`src/rtl/io_channel_fifo.sv`:
```
// Two single-clock word channels between a host and the CPU core:
// an input channel popped by "in" and an output channel filled by "out".
module io_channel_fifo #(
    parameter int MemoryElementWidth = 12,
    parameter int NIn = 8,
    parameter int NOut = 8,
    parameter int OutWrap = 0
) (
    input  logic                          clock,
    input  logic                          reset,
    input  logic                          inPush,
    input  logic [MemoryElementWidth-1:0] inData,
    output logic                          inFull,
    input  logic                          cpuIn,
    output logic [MemoryElementWidth-1:0] cpuInData,
    output logic                          cpuInValid,
    output logic [$clog2(NIn+1)-1:0]      inSize,
    input  logic                          cpuOut,
    input  logic [MemoryElementWidth-1:0] cpuOutData,
    input  logic                          outPop,
    output logic [MemoryElementWidth-1:0] outData,
    output logic                          outEmpty,
    output logic [$clog2(NOut+1)-1:0]     outCount,
    output logic                          inUnderflow,
    output logic                          outOverflow,
    input  logic                          clearErr
);

    localparam int W   = MemoryElementWidth;
    localparam int IAW = $clog2(NIn);
    localparam int ICW = $clog2(NIn+1);
    localparam int OAW = $clog2(NOut);
    localparam int OCW = $clog2(NOut+1);

    localparam logic [IAW-1:0] IN_LAST   = IAW'(NIn-1);
    localparam logic [ICW-1:0] IN_DEPTH  = ICW'(NIn);
    localparam logic [OAW-1:0] OUT_LAST  = OAW'(NOut-1);
    localparam logic [OCW-1:0] OUT_DEPTH = OCW'(NOut);
    localparam logic           WRAP_EN   = (OutWrap != 0);

    logic [W-1:0]   r_in_mem [NIn];
    logic [IAW-1:0] r_in_wr;
    logic [IAW-1:0] r_in_rd;
    logic [ICW-1:0] r_in_cnt;
    logic [W-1:0]   r_cpu_data;
    logic           r_cpu_valid;
    logic           r_underflow;

    logic [W-1:0]   r_out_mem [NOut];
    logic [OAW-1:0] r_out_wr;
    logic [OAW-1:0] r_out_rd;
    logic [OCW-1:0] r_out_cnt;
    logic           r_overflow;

    logic w_in_full;
    logic w_in_empty;
    logic w_in_push;
    logic w_in_pop;
    logic w_out_full;
    logic w_out_empty;
    logic w_out_pop;
    logic w_out_ovf;
    logic w_out_write;
    logic w_out_rd_adv;

    function automatic logic [IAW-1:0] in_next(input logic [IAW-1:0] p);
        return (p == IN_LAST) ? '0 : p + 1'b1;
    endfunction

    function automatic logic [OAW-1:0] out_next(input logic [OAW-1:0] p);
        return (p == OUT_LAST) ? '0 : p + 1'b1;
    endfunction

    // Input channel handshake decode; the pop sees only pre-edge contents
    assign w_in_full  = (r_in_cnt == IN_DEPTH);
    assign w_in_empty = (r_in_cnt == '0);
    assign w_in_push  = inPush & ~w_in_full;
    assign w_in_pop   = cpuIn & ~w_in_empty;

    // Output channel decode; a write into a full channel either rides on a
    // same-cycle pop, overwrites the oldest word, or is dropped
    assign w_out_full   = (r_out_cnt == OUT_DEPTH);
    assign w_out_empty  = (r_out_cnt == '0);
    assign w_out_pop    = outPop & ~w_out_empty;
    assign w_out_ovf    = cpuOut & w_out_full & ~w_out_pop;
    assign w_out_write  = cpuOut & (~w_out_full | w_out_pop | WRAP_EN);
    assign w_out_rd_adv = w_out_pop | (w_out_ovf & WRAP_EN);

    assign inFull      = w_in_full;
    assign inSize      = r_in_cnt;
    assign cpuInData   = r_cpu_data;
    assign cpuInValid  = r_cpu_valid;
    assign inUnderflow = r_underflow;
    assign outEmpty    = w_out_empty;
    assign outCount    = r_out_cnt;
    assign outData     = r_out_mem[r_out_rd];
    assign outOverflow = r_overflow;

    // Input channel storage, no reset needed
    always_ff @(posedge clock) begin
        if (w_in_push) begin
            r_in_mem[r_in_wr] <= inData;
        end
    end

    // Input channel pointers, occupancy and CPU-side pop register
    always_ff @(posedge clock or posedge reset) begin
        if (reset) begin
            r_in_wr     <= '0;
            r_in_rd     <= '0;
            r_in_cnt    <= '0;
            r_cpu_data  <= '0;
            r_cpu_valid <= 1'b0;
        end else begin
            r_cpu_valid <= w_in_pop;
            if (w_in_push) begin
                r_in_wr <= in_next(r_in_wr);
            end
            if (w_in_pop) begin
                r_cpu_data <= r_in_mem[r_in_rd];
                r_in_rd    <= in_next(r_in_rd);
            end
            if (w_in_push && !w_in_pop) begin
                r_in_cnt <= r_in_cnt + ICW'(1);
            end else if (!w_in_push && w_in_pop) begin
                r_in_cnt <= r_in_cnt - ICW'(1);
            end
        end
    end

    // Output channel storage, no reset needed
    always_ff @(posedge clock) begin
        if (w_out_write) begin
            r_out_mem[r_out_wr] <= cpuOutData;
        end
    end

    // Output channel pointers and occupancy
    always_ff @(posedge clock or posedge reset) begin
        if (reset) begin
            r_out_wr  <= '0;
            r_out_rd  <= '0;
            r_out_cnt <= '0;
        end else begin
            if (w_out_write) begin
                r_out_wr <= out_next(r_out_wr);
            end
            if (w_out_rd_adv) begin
                r_out_rd <= out_next(r_out_rd);
            end
            if (w_out_write && !w_out_rd_adv) begin
                r_out_cnt <= r_out_cnt + OCW'(1);
            end else if (!w_out_write && w_out_rd_adv) begin
                r_out_cnt <= r_out_cnt - OCW'(1);
            end
        end
    end

    // Sticky error flags; clearErr wins over a same-cycle set
    always_ff @(posedge clock or posedge reset) begin
        if (reset) begin
            r_underflow <= 1'b0;
            r_overflow  <= 1'b0;
        end else if (clearErr) begin
            r_underflow <= 1'b0;
            r_overflow  <= 1'b0;
        end else begin
            if (cpuIn && w_in_empty) begin
                r_underflow <= 1'b1;
            end
            if (w_out_ovf) begin
                r_overflow <= 1'b1;
            end
        end
    end

endmodule

```
`config.mk`:
```
export PLATFORM = ihp-sg13g2
export DESIGN_NAME = io_channel_fifo
export DESIGN_NICKNAME = d
export VERILOG_FILES = /design/src/rtl/io_channel_fifo.sv
export SDC_FILE = /design/constraint.sdc
export NUM_CORES = 1
export LEC_CHECK = 0
export ABC_AREA = 1
export BUFFER_PORTS_ARGS = -buffer_cell sg13g2_buf_4
export CAP_MARGIN = 10
export CORE_MARGIN = 20
export CORE_UTILIZATION = 60
export DETAILED_ROUTE_END_ITERATION = 8
export GPL_TIMING_DRIVEN = 0
export PLACE_DENSITY_LB_ADDON = 0.08
export SLEW_MARGIN = 10
export SYNTH_ARGS = -nofsm -noshare
export SYNTH_HDL_FRONTEND = slang
export SYNTH_SLANG_ARGS = --single-unit
```
`constraint.sdc`:
```
create_clock -name clock -period 1.35 [get_ports clock]
set_input_delay 0.27 -clock clock [delete_from_list [all_inputs] [get_ports clock]]
set_output_delay 0.27 -clock clock [all_outputs]
set_load 0.05 [all_outputs]
```
`ihp-sg13g2_excerpts/config.mk`:
```
# From ihp-sg13g2/config.mk (excerpt)
# The design's config.mk overrides what is set with ?=.
export DONT_USE_CELLS += \
sg13g2_lgcp_1 \
sg13g2_sighold \
sg13g2_slgcp_1 \
sg13g2_dfrbp_2
export IO_PLACER_V ?= Metal2
export IO_PLACER_H ?= Metal3
export MIN_ROUTING_LAYER    ?= Metal2
export MAX_ROUTING_LAYER    ?= Metal5
```
`ihp-sg13g2_excerpts/tech.lef`:
```
# From ihp-sg13g2/lef/sg13g2_tech.lef (excerpt)
LAYER Metal1
  TYPE ROUTING ;
  DIRECTION HORIZONTAL ;
  PITCH 0.42 ;
  WIDTH 0.16 ;
END Metal1
LAYER Metal2
  TYPE ROUTING ;
  DIRECTION VERTICAL ;
  PITCH 0.48 ;
  WIDTH 0.20 ;
END Metal2
LAYER Metal3
  TYPE ROUTING ;
  DIRECTION HORIZONTAL ;
  PITCH 0.42 ;
  WIDTH 0.20 ;
END Metal3
LAYER Metal4
  TYPE ROUTING ;
  DIRECTION VERTICAL ;
  PITCH 0.48 ;
  WIDTH 0.20 ;
END Metal4
LAYER Metal5
  TYPE ROUTING ;
  DIRECTION HORIZONTAL ;
  PITCH 0.42 ;
  WIDTH 0.20 ;
END Metal5
# From ihp-sg13g2/lef/sg13g2_stdcell.lef (excerpt)
SITE CoreSite
  CLASS CORE ;
  SIZE 0.48 BY 3.78 ;
END CoreSite
```
`ihp-sg13g2_excerpts/setRC.tcl`:
```
# From ihp-sg13g2/setRC.tcl (excerpt)
# kohm/um and pF/um, for estimates until the routed wires are extracted.
set_layer_rc -layer Metal2 -resistance 2.53519E-03 -capacitance 1.69121E-04
set_layer_rc -layer Metal3 -resistance 1.54329E-03 -capacitance 1.82832E-04
set_layer_rc -layer Metal4 -resistance 6.31424E-04 -capacitance 1.66454E-04
set_layer_rc -layer Metal5 -resistance 6.84051E-04 -capacitance 8.57431E-05
set_wire_rc -signal -resistance 2.07259E-03 -capacitance 1.73072E-04
set_wire_rc -clock -resistance 2.48603E-03 -capacitance 1.44812E-04
```
`ihp-sg13g2_excerpts/cells.lib`:
```
/* Excerpt of the cell library that the flow read, with its values unchanged. It holds, for a
   selection of cell families, the type with the most total area after synthesis (run 1). It also
   covers part of the worst setup path after layout (run 1). Some of that path's arcs have their
   delay table, with only the index points near the path's slews and loads. Where several tables fit
   an arc's edges, the slowest sets its delay; tables that set no delay on this path are left out.
   The other tables are samples, cut to their first index points. Everything else is left out. */
/* ihp-sg13g2/lib/sg13g2_stdcell_typ_1p20V_25C.lib */
library (sg13g2_stdcell_typ_1p20V_25C) {
  delay_model : table_lookup;
  capacitive_load_unit (1,pf);
  leakage_power_unit : "1pW";
  time_unit : "1ns";
  voltage_unit : "1V";
  input_threshold_pct_fall : 50;
  input_threshold_pct_rise : 50;
  nom_temperature : 25;
  nom_voltage : 1.2;
  output_threshold_pct_fall : 50;
  output_threshold_pct_rise : 50;
  slew_lower_threshold_pct_fall : 20;
  slew_lower_threshold_pct_rise : 20;
  slew_upper_threshold_pct_fall : 80;
  slew_upper_threshold_pct_rise : 80;
  operating_conditions (sg13g2_stdcell_typ_1p20V_25C) {
    process : 1;
    temperature : 25;
    voltage : 1.2;
  }
  lu_table_template (TIMING_DELAY_7x7ds1) {
    variable_1 : input_net_transition;
    variable_2 : total_output_net_capacitance;
  }
  power_lut_template (passive_POWER_7x1ds1) {
    variable_1 : input_transition_time;
  }
  cell (sg13g2_a221oi_1) {
    area : 14.5152;
    pin (Y) {
      direction : "output";
      function : "!((A1*A2)+(B1*B2)+C1)";
      max_capacitance : 0.3;
      timing () {
        related_pin : "B2";
        timing_sense : negative_unate;
        timing_type : combinational;
        when : "(A1 * !A2 * B1 * !C1)";
        cell_fall (TIMING_DELAY_7x7ds1) {
          index_1 ("0.0186, 0.0966, 0.174");
          index_2 ("0.001, 0.0234, 0.039");
          values ( \
            "0.0498867, 0.144557, 0.208951", \
            "0.0800068, 0.18212, 0.247017", \
            "0.100425, 0.214726, 0.282057" \
          );
        }
      }
    }
    pin (A1) {
      direction : "input";
      capacitance : 0.00296655;
    }
    pin (A2) {
      direction : "input";
      capacitance : 0.00300247;
    }
    pin (B1) {
      direction : "input";
      capacitance : 0.00292453;
    }
    pin (B2) {
      direction : "input";
      capacitance : 0.00302059;
    }
    pin (C1) {
      direction : "input";
      capacitance : 0.0028559;
    }
  }
  cell (sg13g2_buf_8) {
    area : 23.5872;
    pin (X) {
      direction : "output";
      function : "A";
      max_capacitance : 2.4;
      timing () {
        related_pin : "A";
        timing_sense : positive_unate;
        timing_type : combinational;
        cell_rise (TIMING_DELAY_7x7ds1) {
          index_1 ("0.0186, 0.0966, 0.174, 0.3294");
          index_2 ("0.001, 0.1872");
          values ( \
            "0.0558704, 0.128711", \
            "0.0936785, 0.167695", \
            "0.118276, 0.194256", \
            "0.153844, 0.234287" \
          );
        }
      }
    }
    pin (A) {
      direction : "input";
      capacitance : 0.00856578;
    }
  }
  cell (sg13g2_dfrbpq_1) {
    area : 48.9888;
    cell_leakage_power : 510.516;
    pin (Q) {
      direction : "output";
      function : "IQ";
      max_capacitance : 0.3;
    }
    pin (CLK) {
      direction : "input";
      capacitance : 0.00276968;
      internal_power () {
        rise_power (passive_POWER_7x1ds1) {
          index_1 ("0.0186, 0.0966");
          values ( \
            "0.0110468, 0.0106605" \
          );
        }
      }
    }
    pin (D) {
      direction : "input";
      capacitance : 0.00141962;
    }
    pin (RESET_B) {
      direction : "input";
      capacitance : 0.00508666;
    }
    ff (IQ,IQN) {
      clear : "RESET_B'";
      clocked_on : "CLK";
      next_state : "D";
    }
  }
  cell (sg13g2_dfrbpq_2) {
    area : 50.8032;
    pin (Q) {
      direction : "output";
      function : "IQ";
      max_capacitance : 0.6;
      timing () {
        related_pin : "CLK";
        timing_sense : non_unate;
        timing_type : rising_edge;
        cell_rise (TIMING_DELAY_7x7ds1) {
          index_1 ("0.0186, 0.0966");
          index_2 ("0.001, 0.0468");
          values ( \
            "0.167479, 0.239245", \
            "0.205028, 0.276785" \
          );
        }
      }
    }
    pin (CLK) {
      direction : "input";
      capacitance : 0.00277906;
    }
    pin (D) {
      direction : "input";
      capacitance : 0.00142328;
    }
    pin (RESET_B) {
      direction : "input";
      capacitance : 0.00513072;
    }
    ff (IQ,IQN) {
      clear : "RESET_B'";
      clocked_on : "CLK";
      next_state : "D";
    }
  }
  cell (sg13g2_inv_8) {
    area : 18.144;
    pin (Y) {
      direction : "output";
      function : "!(A)";
      max_capacitance : 2.4;
      timing () {
        related_pin : "A";
        timing_sense : negative_unate;
        timing_type : combinational;
        cell_fall (TIMING_DELAY_7x7ds1) {
          index_1 ("0.0186, 0.0966");
          index_2 ("0.001, 0.1872");
          values ( \
            "0.0159371, 0.0723144", \
            "0.0310848, 0.117886" \
          );
        }
      }
    }
    pin (A) {
      direction : "input";
      capacitance : 0.0224507;
    }
  }
  cell (sg13g2_nand2_1) {
    area : 7.2576;
    cell_leakage_power : 81.2456;
    pin (Y) {
      direction : "output";
      function : "!(A*B)";
      max_capacitance : 0.3;
    }
    pin (A) {
      direction : "input";
      capacitance : 0.00288593;
    }
    pin (B) {
      direction : "input";
      capacitance : 0.00297812;
    }
  }
  cell (sg13g2_o21ai_1) {
    area : 9.072;
    cell_leakage_power : 126.64;
    pin (Y) {
      direction : "output";
      function : "!((A1+A2)*B1)";
      max_capacitance : 0.3;
      timing () {
        related_pin : "A2";
        timing_sense : negative_unate;
        timing_type : combinational;
        cell_rise (TIMING_DELAY_7x7ds1) {
          index_1 ("0.0186, 0.0966");
          index_2 ("0.001, 0.0234");
          values ( \
            "0.0584838, 0.216364", \
            "0.0878974, 0.251992" \
          );
        }
      }
    }
    pin (A1) {
      direction : "input";
      capacitance : 0.00337155;
    }
    pin (A2) {
      direction : "input";
      capacitance : 0.0033406;
    }
    pin (B1) {
      direction : "input";
      capacitance : 0.00320963;
    }
  }
}
```
; ---- Use of the excerpt's cells after synthesis (run 1)
[synth_cell_usage]
columns = cell, count, area_um2
row1 = dfrbpq_1, 227, 11120.5
row2 = o21ai_1, 238, 2159.1
row3 = nand2_1, 230, 1669.2
row4 = a221oi_1, 26, 377.4
row5 = other types (23), 402, 3522.8
row6 = all cells, 1123, 18849.1

; ---- Slew, load and delay along the final worst setup path (run 1)
; Extracted parasitics: loads include the wires, and delays are computed at the effective capacitance, not at the whole load.
[layout_path_start]
path_kind = flip-flop to output port
launch_clock_arrival_ns = 0.2876
[layout_path_arcs]
columns = cell, arc, edge_in_out, input_wire_delay_ns, in_slew_ns, fanout, output_load_pF, cell_delay_ns
row1 = dfrbpq_2, CLK to Q, rise to rise, 0.0000, 0.0252, 2, 0.0142, 0.1912
row2 = buf_8, A to X, rise to rise, 0.0002, 0.0421, 6, 0.0665, 0.0924
row3 = inv_8, A to Y, rise to fall, 0.0014, 0.0454, 2, 0.0258, 0.0300
row4 = buf_16, A to X, fall to fall, 0.0002, 0.0200, 3, 0.0442, 0.0712
row5 = buf_16, A to X, fall to fall, 0.0013, 0.0239, 2, 0.0246, 0.0698
row6 = buf_16, A to X, fall to fall, 0.0004, 0.0207, 4, 0.0245, 0.0682
row7 = o21ai_1, A2 to Y, fall to rise, 0.0002, 0.0206, 1, 0.0108, 0.1285
row8 = a221oi_1, B2 to Y, rise to fall, 0.0002, 0.1369, 1, 0.0050, 0.1101
row9 = a22oi_1, B2 to Y, fall to rise, 0.0000, 0.0785, 1, 0.0135, 0.1470
row10 = buf_8, A to X, rise to rise, 0.0002, 0.1466, 1, 0.0566, 0.1313
[layout_path_end]
arrival_time_ns = 1.3331
required_time_ns = 1.0800
setup_slack_ns = -0.2531

==> results of run 1 <==
-- stage by stage --
step           instance area [um2]  instances
2_1_floorplan                20200       1314
3_3_place_gp                 21200       1381
3_5_place_dp                 21700       1447
4_1_cts                      24100       1507
5_1_grt                      24900       1556
6_report                     24900       1556
-- final cells by class --
class / count / share of cell area [%]
inverters: 84 / 2.01
multi-input cells: 746 / 27.1
repair buffers: 201 / 10.4
tie cells: 192 / 5.60
plain buffers: 64 / 3.35
clock buffers: 42 / 6.87
flip-flops and latches: 227 / 44.7
-- power by group through the flow --
stage / Combinational (mW) / Clock [mW] / Sequential, mW
floorplan: 5.10 / 0 / 14.5
global route: 11.0 / 6.28 / 14.5
CTS: 9.40 / 6.02 / 14.3
finish: 10.2 / 6.05 / 14.3
detailed placement: 8.25 / 0 / 14.3
global placement: 7.65 / 0 / 14.3
-- worst max path at each step --
stage                     cells after the start  slack, ns         from     endpoint
after detailed placement                     10      -0.55  r_out_rd[0]  outData[10]
final                                         9      -0.25  r_out_rd[0]  outData[10]
after global routing                          9      -0.33  r_out_rd[0]  outData[10]
after global placement                        6      -0.29  r_out_rd[1]   outData[6]
after CTS                                     9      -0.24  r_out_rd[0]  outData[10]
after floorplan                               6      0.005  r_out_rd[0]   outData[5]
-- cell usage in the layout, fill, tap and decap left out, types with 8 or more instances in the layout --
cell type    n
buf_1       86
buf_16      38
inv_1       74
buf_4       82
o21ai_1    238
a22oi_1     19
a221oi_1    26
buf_8       46
nand2_2     21
nand3_1     56
nor2_1      25
nand2b_1    51
xnor2_1     13
dfrbpq_1   221
nor2_2       8
nand2_1    227
a21oi_1     31
buf_2       55
tiehi      192
nor2b_1      8
-- per-layer routing --
layer | vias up | global-route usage [%]
Metal5 | - | 0
Metal4 | 2 | 1.84
Metal3 | 531 | 15.3
Metal2 | 4507 | 32.4
Metal1 | 4631 | -
-- registers in the layout, indices dropped and copies added, names as in the netlist, 3 cells and up --
signal	count
inSize	4
r_in_wr	3
r_out_mem	96
cpuInData	12
r_in_rd	3
r_in_mem	96
outCount	4
r_out_wr	3
r_out_rd	3
-- cells by family (layout without fill, tap and decap cells) --
family          after synthesis  count (layout)
other cells                   1             192
simple gates                405             405
compound gates              322             322
mux                           6               6
buf+inv                     149             391
xor+xnor                     13              13
flops                       227             227
-- timing repair --
action | in CTS | in global routing
setup buffers | 20 | 49
setup endpoints to repair | 124 | 188
pin swaps | 21 | 26
gates resized for setup | 98 | 78
==> reports/qor.txt, run 1 <==
top-area cell type share of the netlist area -> 59.0%
synthesized flop and latch total -> 227
Distinct cells, synth -> 27
WHS Endpoint -> outOverflow
Final Cycle Share -> 119%
Net Sw Power -> 8.90 mW
multi-input combinational cell area -> 6740 um2
crit end category -> primary output
Net count, final -> 1585
post-synth top area cell -> dfrbpq_1
Syn Area/Cell -> 16.8 um2
CTS tree -> done
Reg area -> 11100 um2
Worst Path Arrival -> 1.33 ns
final hold violations -> 0
CP Cell Sequence -> buf_8 -> inv_8 -> buf_16 -> buf_16 -> buf_16 -> o21ai_1 -> a221oi_1 -> a22oi_1 -> buf_8
CP delay by family, top -> buffers and inverters
synthesized cell area -> 18800 um2
H-tree depth -> 3
placement row count -> 46
FMAX -> 0.624 GHz
WS Path Type -> reg -> out
Worst Hold Class -> in -> reg
WL per Instance -> 28.1 um
Core ar. -> 30700 um2
io pins -> 68
DR WL Metal3 -> 15700 um
hold buffer count at CTS -> 0
antenna-violating nets left -> 0
Design Power -> 30.6 mW
min-delay src -> clearErr
DR top layer -> Metal5
post-synthesis mux area share -> 0.578%
max-slew violation count -> 0
Routed WL -> 43700 um
# port buffers -> 67
Synth top cells by count -> o21ai_1 (238), nand2_1 (230), dfrbpq_1 (227), inv_1 (83), nand3_1 (56)
final setup vio count -> 12
combinational fraction of design power -> 33.3%
unrepaired setup endpoints after global routing -> yes
slowest stage cell on the critical path -> dfrbpq_2
initial antenna violation count -> 0
Final min period -> 1.60 ns
number of global-route vias before repair -> 9003
Final GP Congestion -> 0.508
reg2reg end -> r_in_mem[3][0]
post-synthesis sequential area ratio -> 59.0%
Leak -> 568 nW
hpwl dp -> 31900 um
cell count after synthesis -> 1123
Crit path buffers/inverters -> 6
Place WS -> -0.552 ns
compound-cell area share of the yosys netlist -> 16.6%
crit-path max cell delay -> 0.19 ns
status -> complete, but fails checks
CTS Root Buffer Type -> buf_8
main combinational cell family by area after synthesis -> simple AND/OR/NAND/NOR gates
first-pass GRT wire length -> 64100 um
Initial DRC Count -> 812
Worst Slack Setup Final -> -0.253 ns
chip height -> 217 um
Max Cap Viol -> 0
Worst R2R Setup Slack -> 0.06 ns
wl on Metal2 -> 23300 um
cell with the most instances after synthesis -> o21ai_1
TNS Setup -> -2.41 ns
vias -> 9671
worst r2r src -> inSize[1]
max_slew headroom -> 89.1%
pin count of the biggest net entering global routing -> 9
top cells by area, synth -> dfrbpq_1 (59%), o21ai_1 (11%), nand2_1 (8.9%), nand3_1 (2.7%), nand2b_1 (2.5%)
PD cells -> 1230 nW/um2
proportion of layout cells with a drive suffix above 1 -> 17.7%
DR pass1 iterations -> 5
Max Buffers Root-to-Sink -> 3
Metal4 wire len -> 4640 um
Setup crit start kind -> flop
fillers -> 1171
post-DR vias/cell -> 6.22
total number of yosys warnings -> 1
pins over their fanout limit -> 0
P&R area growth vs syn -> 32.1%
tap cells -> 0
grt ovf -> 0
clock share of power -> 19.8%
Power Internal -> 21.7 mW
effective utilization at floorplan -> 61.4%
xor/xnor share of the synthesized area -> 1.00%
final hold slack -> 0.114 ns
die area -> 47200 um2
post-layout util -> 81.0%
Setup Skew -> 0.00591 ns
Reg clk slew, reported paths -> 0.03 ns
chip width -> 217 um
Tot GR Track Use -> 11.8%
hold depth -> 2
total CTS buffers -> 38
DRC Markers -> 0
CP dominant cell by count -> buf_16
Slew @ Worst Pin -> 0.274 ns
Antenna Cells -> 0
reg2reg path depth -> 9
CTS sink count -> 227
switch share -> 29.1%
simple-gate area share of the yosys netlist -> 17.3%
failing checks -> negative setup slack
dominant synthesized flop cell -> dfrbpq_1
crit path max fanout -> 6
Worst EP required -> 1.08 ns
latest clock arrival within the worst-skew pair -> 0.29 ns
Reg power frac -> 46.9%
maximum vdd drop -> 16.8 mV
Power figures use the tool's default switching activity.
==> run 2: changes to the inputs <==
BUFFER_PORTS_ARGS = not set   (was -buffer_cell sg13g2_buf_4)
CORE_UTILIZATION = 62   (was 60)
DONT_BUFFER_PORTS = 1   (was not set)
==> run 2 against run 1 <==
Against the previous run:
- the flow still finishes with violations (negative setup slack)
- flip-flop and latch count stayed put
- critical path depth is 3 lower
- fmax is 8.7% lower
- worst hold slack worse by 0.079 ns
- count of clock-buffer cells in the layout stayed put
- clock power hardly changed
- clock skew is 0.0024 ns higher
- die area is 2.6% lower
- via count is 5.1% higher
- critical path type unchanged
- critical endpoint is now outData[2]
- largest power group unchanged
- highest routed layer unchanged
==> reports/qor.txt, run 2 (same netlist as run 1, synthesis figures left out) <==
CTS Root Buffer Type -> buf_8 (unchanged)
DRC Markers -> 0 (unchanged)
antenna-violating nets left -> 0 (unchanged)
total CTS buffers -> 38 (unchanged)
Worst Slack Setup Final -> -0.407 ns (was -0.253 ns)
latest clock arrival within the worst-skew pair -> 0.29 ns (about the same)
P&R area growth vs syn -> 34.6% (was 32.1%)
Reg clk slew, reported paths -> 0.02 ns (was 0.03 ns)
Metal4 wire len -> 7330 um (was 4640 um)
DR WL Metal3 -> 17300 um (was 15700 um)
placement row count -> 45 (was 46)
pin count of the biggest net entering global routing -> 9 (unchanged)
Worst Hold Class -> in -> reg (unchanged)
FMAX -> 0.569 GHz (was 0.624 GHz)
grt ovf -> 0 (unchanged)
Max Buffers Root-to-Sink -> 3 (unchanged)
chip width -> 214 um (was 217 um)
chip height -> 214 um (was 217 um)
post-DR vias/cell -> 6.58 (was 6.22)
Core ar. -> 29600 um2 (was 30700 um2)
Final GP Congestion -> 0.476 (was 0.508)
Reg power frac -> 48.0% (was 46.9%)
Final Cycle Share -> 130% (was 119%)
final hold slack -> 0.0341 ns (was 0.114 ns)
switch share -> 30.7% (was 29.1%)
Net Sw Power -> 9.57 mW (was 8.90 mW)
DR pass1 iterations -> 5 (unchanged)
combinational fraction of design power -> 32.5% (was 33.3%)
Max Cap Viol -> 0 (unchanged)
unrepaired setup endpoints after global routing -> yes (unchanged)
number of global-route vias before repair -> 9071 (was 9003)
maximum vdd drop -> 19.1 mV (was 16.8 mV)
status -> complete, but fails checks (unchanged)
CTS sink count -> 227 (unchanged)
most common cell after layout, fill and taps aside -> o21ai_1 (unchanged)
fillers -> 890 (was 1171)
pins over their fanout limit -> 0 (unchanged)
Power Internal -> 21.6 mW (was 21.7 mW)
crit path max fanout -> 6 (unchanged)
Worst Path Arrival -> 1.49 ns (was 1.33 ns)
Setup crit start kind -> flop (unchanged)
WS Path Type -> reg -> out (unchanged)
wl on Metal2 -> 25700 um (was 23300 um)
Initial DRC Count -> 946 (was 812)
effective utilization at floorplan -> 63.8% (was 61.4%)
final hold violations -> 0 (unchanged)
Setup Skew -> 0.00833 ns (was 0.00591 ns)
Antenna Cells -> 0 (unchanged)
H-tree depth -> 3 (unchanged)
failing checks -> negative setup slack (unchanged)
final setup vio count -> 49 (was 12)
tap cells -> 0 (unchanged)
crit end category -> primary output (unchanged)
hpwl dp -> 31700 um (was 31900 um)
proportion of layout cells with a drive suffix above 1 -> 17.0% (was 17.7%)
die area -> 46000 um2 (was 47200 um2)
fin area -> 25400 um2 (was 24900 um2)
Final min period -> 1.76 ns (was 1.60 ns)
Tot GR Track Use -> 12.7% (was 11.8%)
WL per Instance -> 32.6 um (was 28.1 um)
Slew @ Worst Pin -> 0.571 ns (was 0.274 ns)
CTS tree -> done (unchanged)
first-pass GRT wire length -> 65800 um (was 64100 um)
clock share of power -> 19.5% (was 19.8%)
max-slew violation count -> 0 (unchanged)
Leak -> 516 nW (was 568 nW)
# port buffers -> 0 (was 67)
Net count, final -> 1574 (was 1585)
reg2reg path depth -> 11 (was 9)
PD cells -> 1230 nW/um2 (about the same)
io pins -> 68 (unchanged)
max_slew headroom -> 77.2% (was 89.1%)
vias -> 10162 (was 9671)
initial antenna violation count -> 0 (unchanged)
highest-count cells in the layout ignoring fill and taps -> o21ai_1 (238), dfrbpq_1 (217), nand2_1 (216), tiehi (192), buf_1 (116) (was o21ai_1 (238), nand2_1 (227), dfrbpq_1 (221), tiehi (192), buf_1 (86))
placed cell areas -> 20700 um2 (was 21700 um2)
hold depth -> 1 (was 2)
Routed WL -> 50300 um (was 43700 um)
Worst EP required -> 1.08 ns (about the same)
[run 2: metrics by stage]
step           setup WS, ns  instances  power (mW)  setup TNS (ns)  utilization [%]
2_1_floorplan       0.00525       1314        19.5               0                -
3_3_place_gp         -0.487       1314        21.2          -14.32             68.5
3_5_place_dp         -0.690       1379        21.9          -47.34             70.1
4_1_cts              -0.387       1475        29.3           -4.21             80.3
5_1_grt              -0.491       1545        32.3          -14.06             85.8
6_report             -0.407       1545        31.2           -5.78             85.8
[run 2: final cells by class]
class | count | area [um2] | share of cell area [%]
multi-input combinational | 746 | 6830 | 26.9
inverter | 84 | 533 | 2.10
sequential | 227 | 11100 | 43.9
tie | 192 | 1390 | 5.49
timing repair buffer | 191 | 2690 | 10.6
buffer | 63 | 1070 | 4.22
clock buffer | 42 | 1710 | 6.74
[run 2: final timing paths]
path                                  end  slack (ns)            from
max                            outData[2]       -0.41     r_out_rd[0]
min reg2reg                r_in_mem[1][0]        0.28  r_in_mem[1][0]
max in group asynchronous    cpuInData[4]        0.29           reset
min in group asynchronous    cpuInData[9]        0.23           reset
max reg2reg                r_in_mem[7][0]       -0.13       inSize[1]
min                           inUnderflow        0.03        clearErr
[run 2: per-layer routing]
layer / vias up / share of wire [%] / track usage, %
Metal1: 4609 / - / -
Metal2: 4743 / 51 / 34.7
Metal3: 801 / 34 / 15.8
Metal4: 9 / 15 / 2.74
Metal5: - / 0.066 / 0
[run 2: worst max-delay path, stage by stage (launching register included)]
cell and delay (ns):
dfrbpq_2 0.20, buf_8 0.10, buf_8 0.08, buf_1 0.10, mux2_1 0.19, a221oi_1 0.18
a22oi_1 0.34
[run 2: power by group through the flow]
| stage | clock network, mW | registers, mW | logic [mW] |
|---|---|---|---|
| 2_1_floorplan | 0 | 14.5 | 5.10 |
| 4_1_cts | 6.02 | 14.8 | 8.44 |
| 6_report | 6.08 | 15.0 | 10.1 |
| 3_5_place_dp | 0 | 14.8 | 7.02 |
| 5_1_grt | 6.32 | 15.1 | 10.8 |
| 3_3_place_gp | 0 | 14.8 | 6.39 |
[run 2: timing repair]
item	4_1_cts	5_1_grt
endpoints found under the setup margin	215	204
resized for setup	154	142
setup buffers	55	80
hold buffers	0	0
gates cloned	0	0
pin swaps	37	50
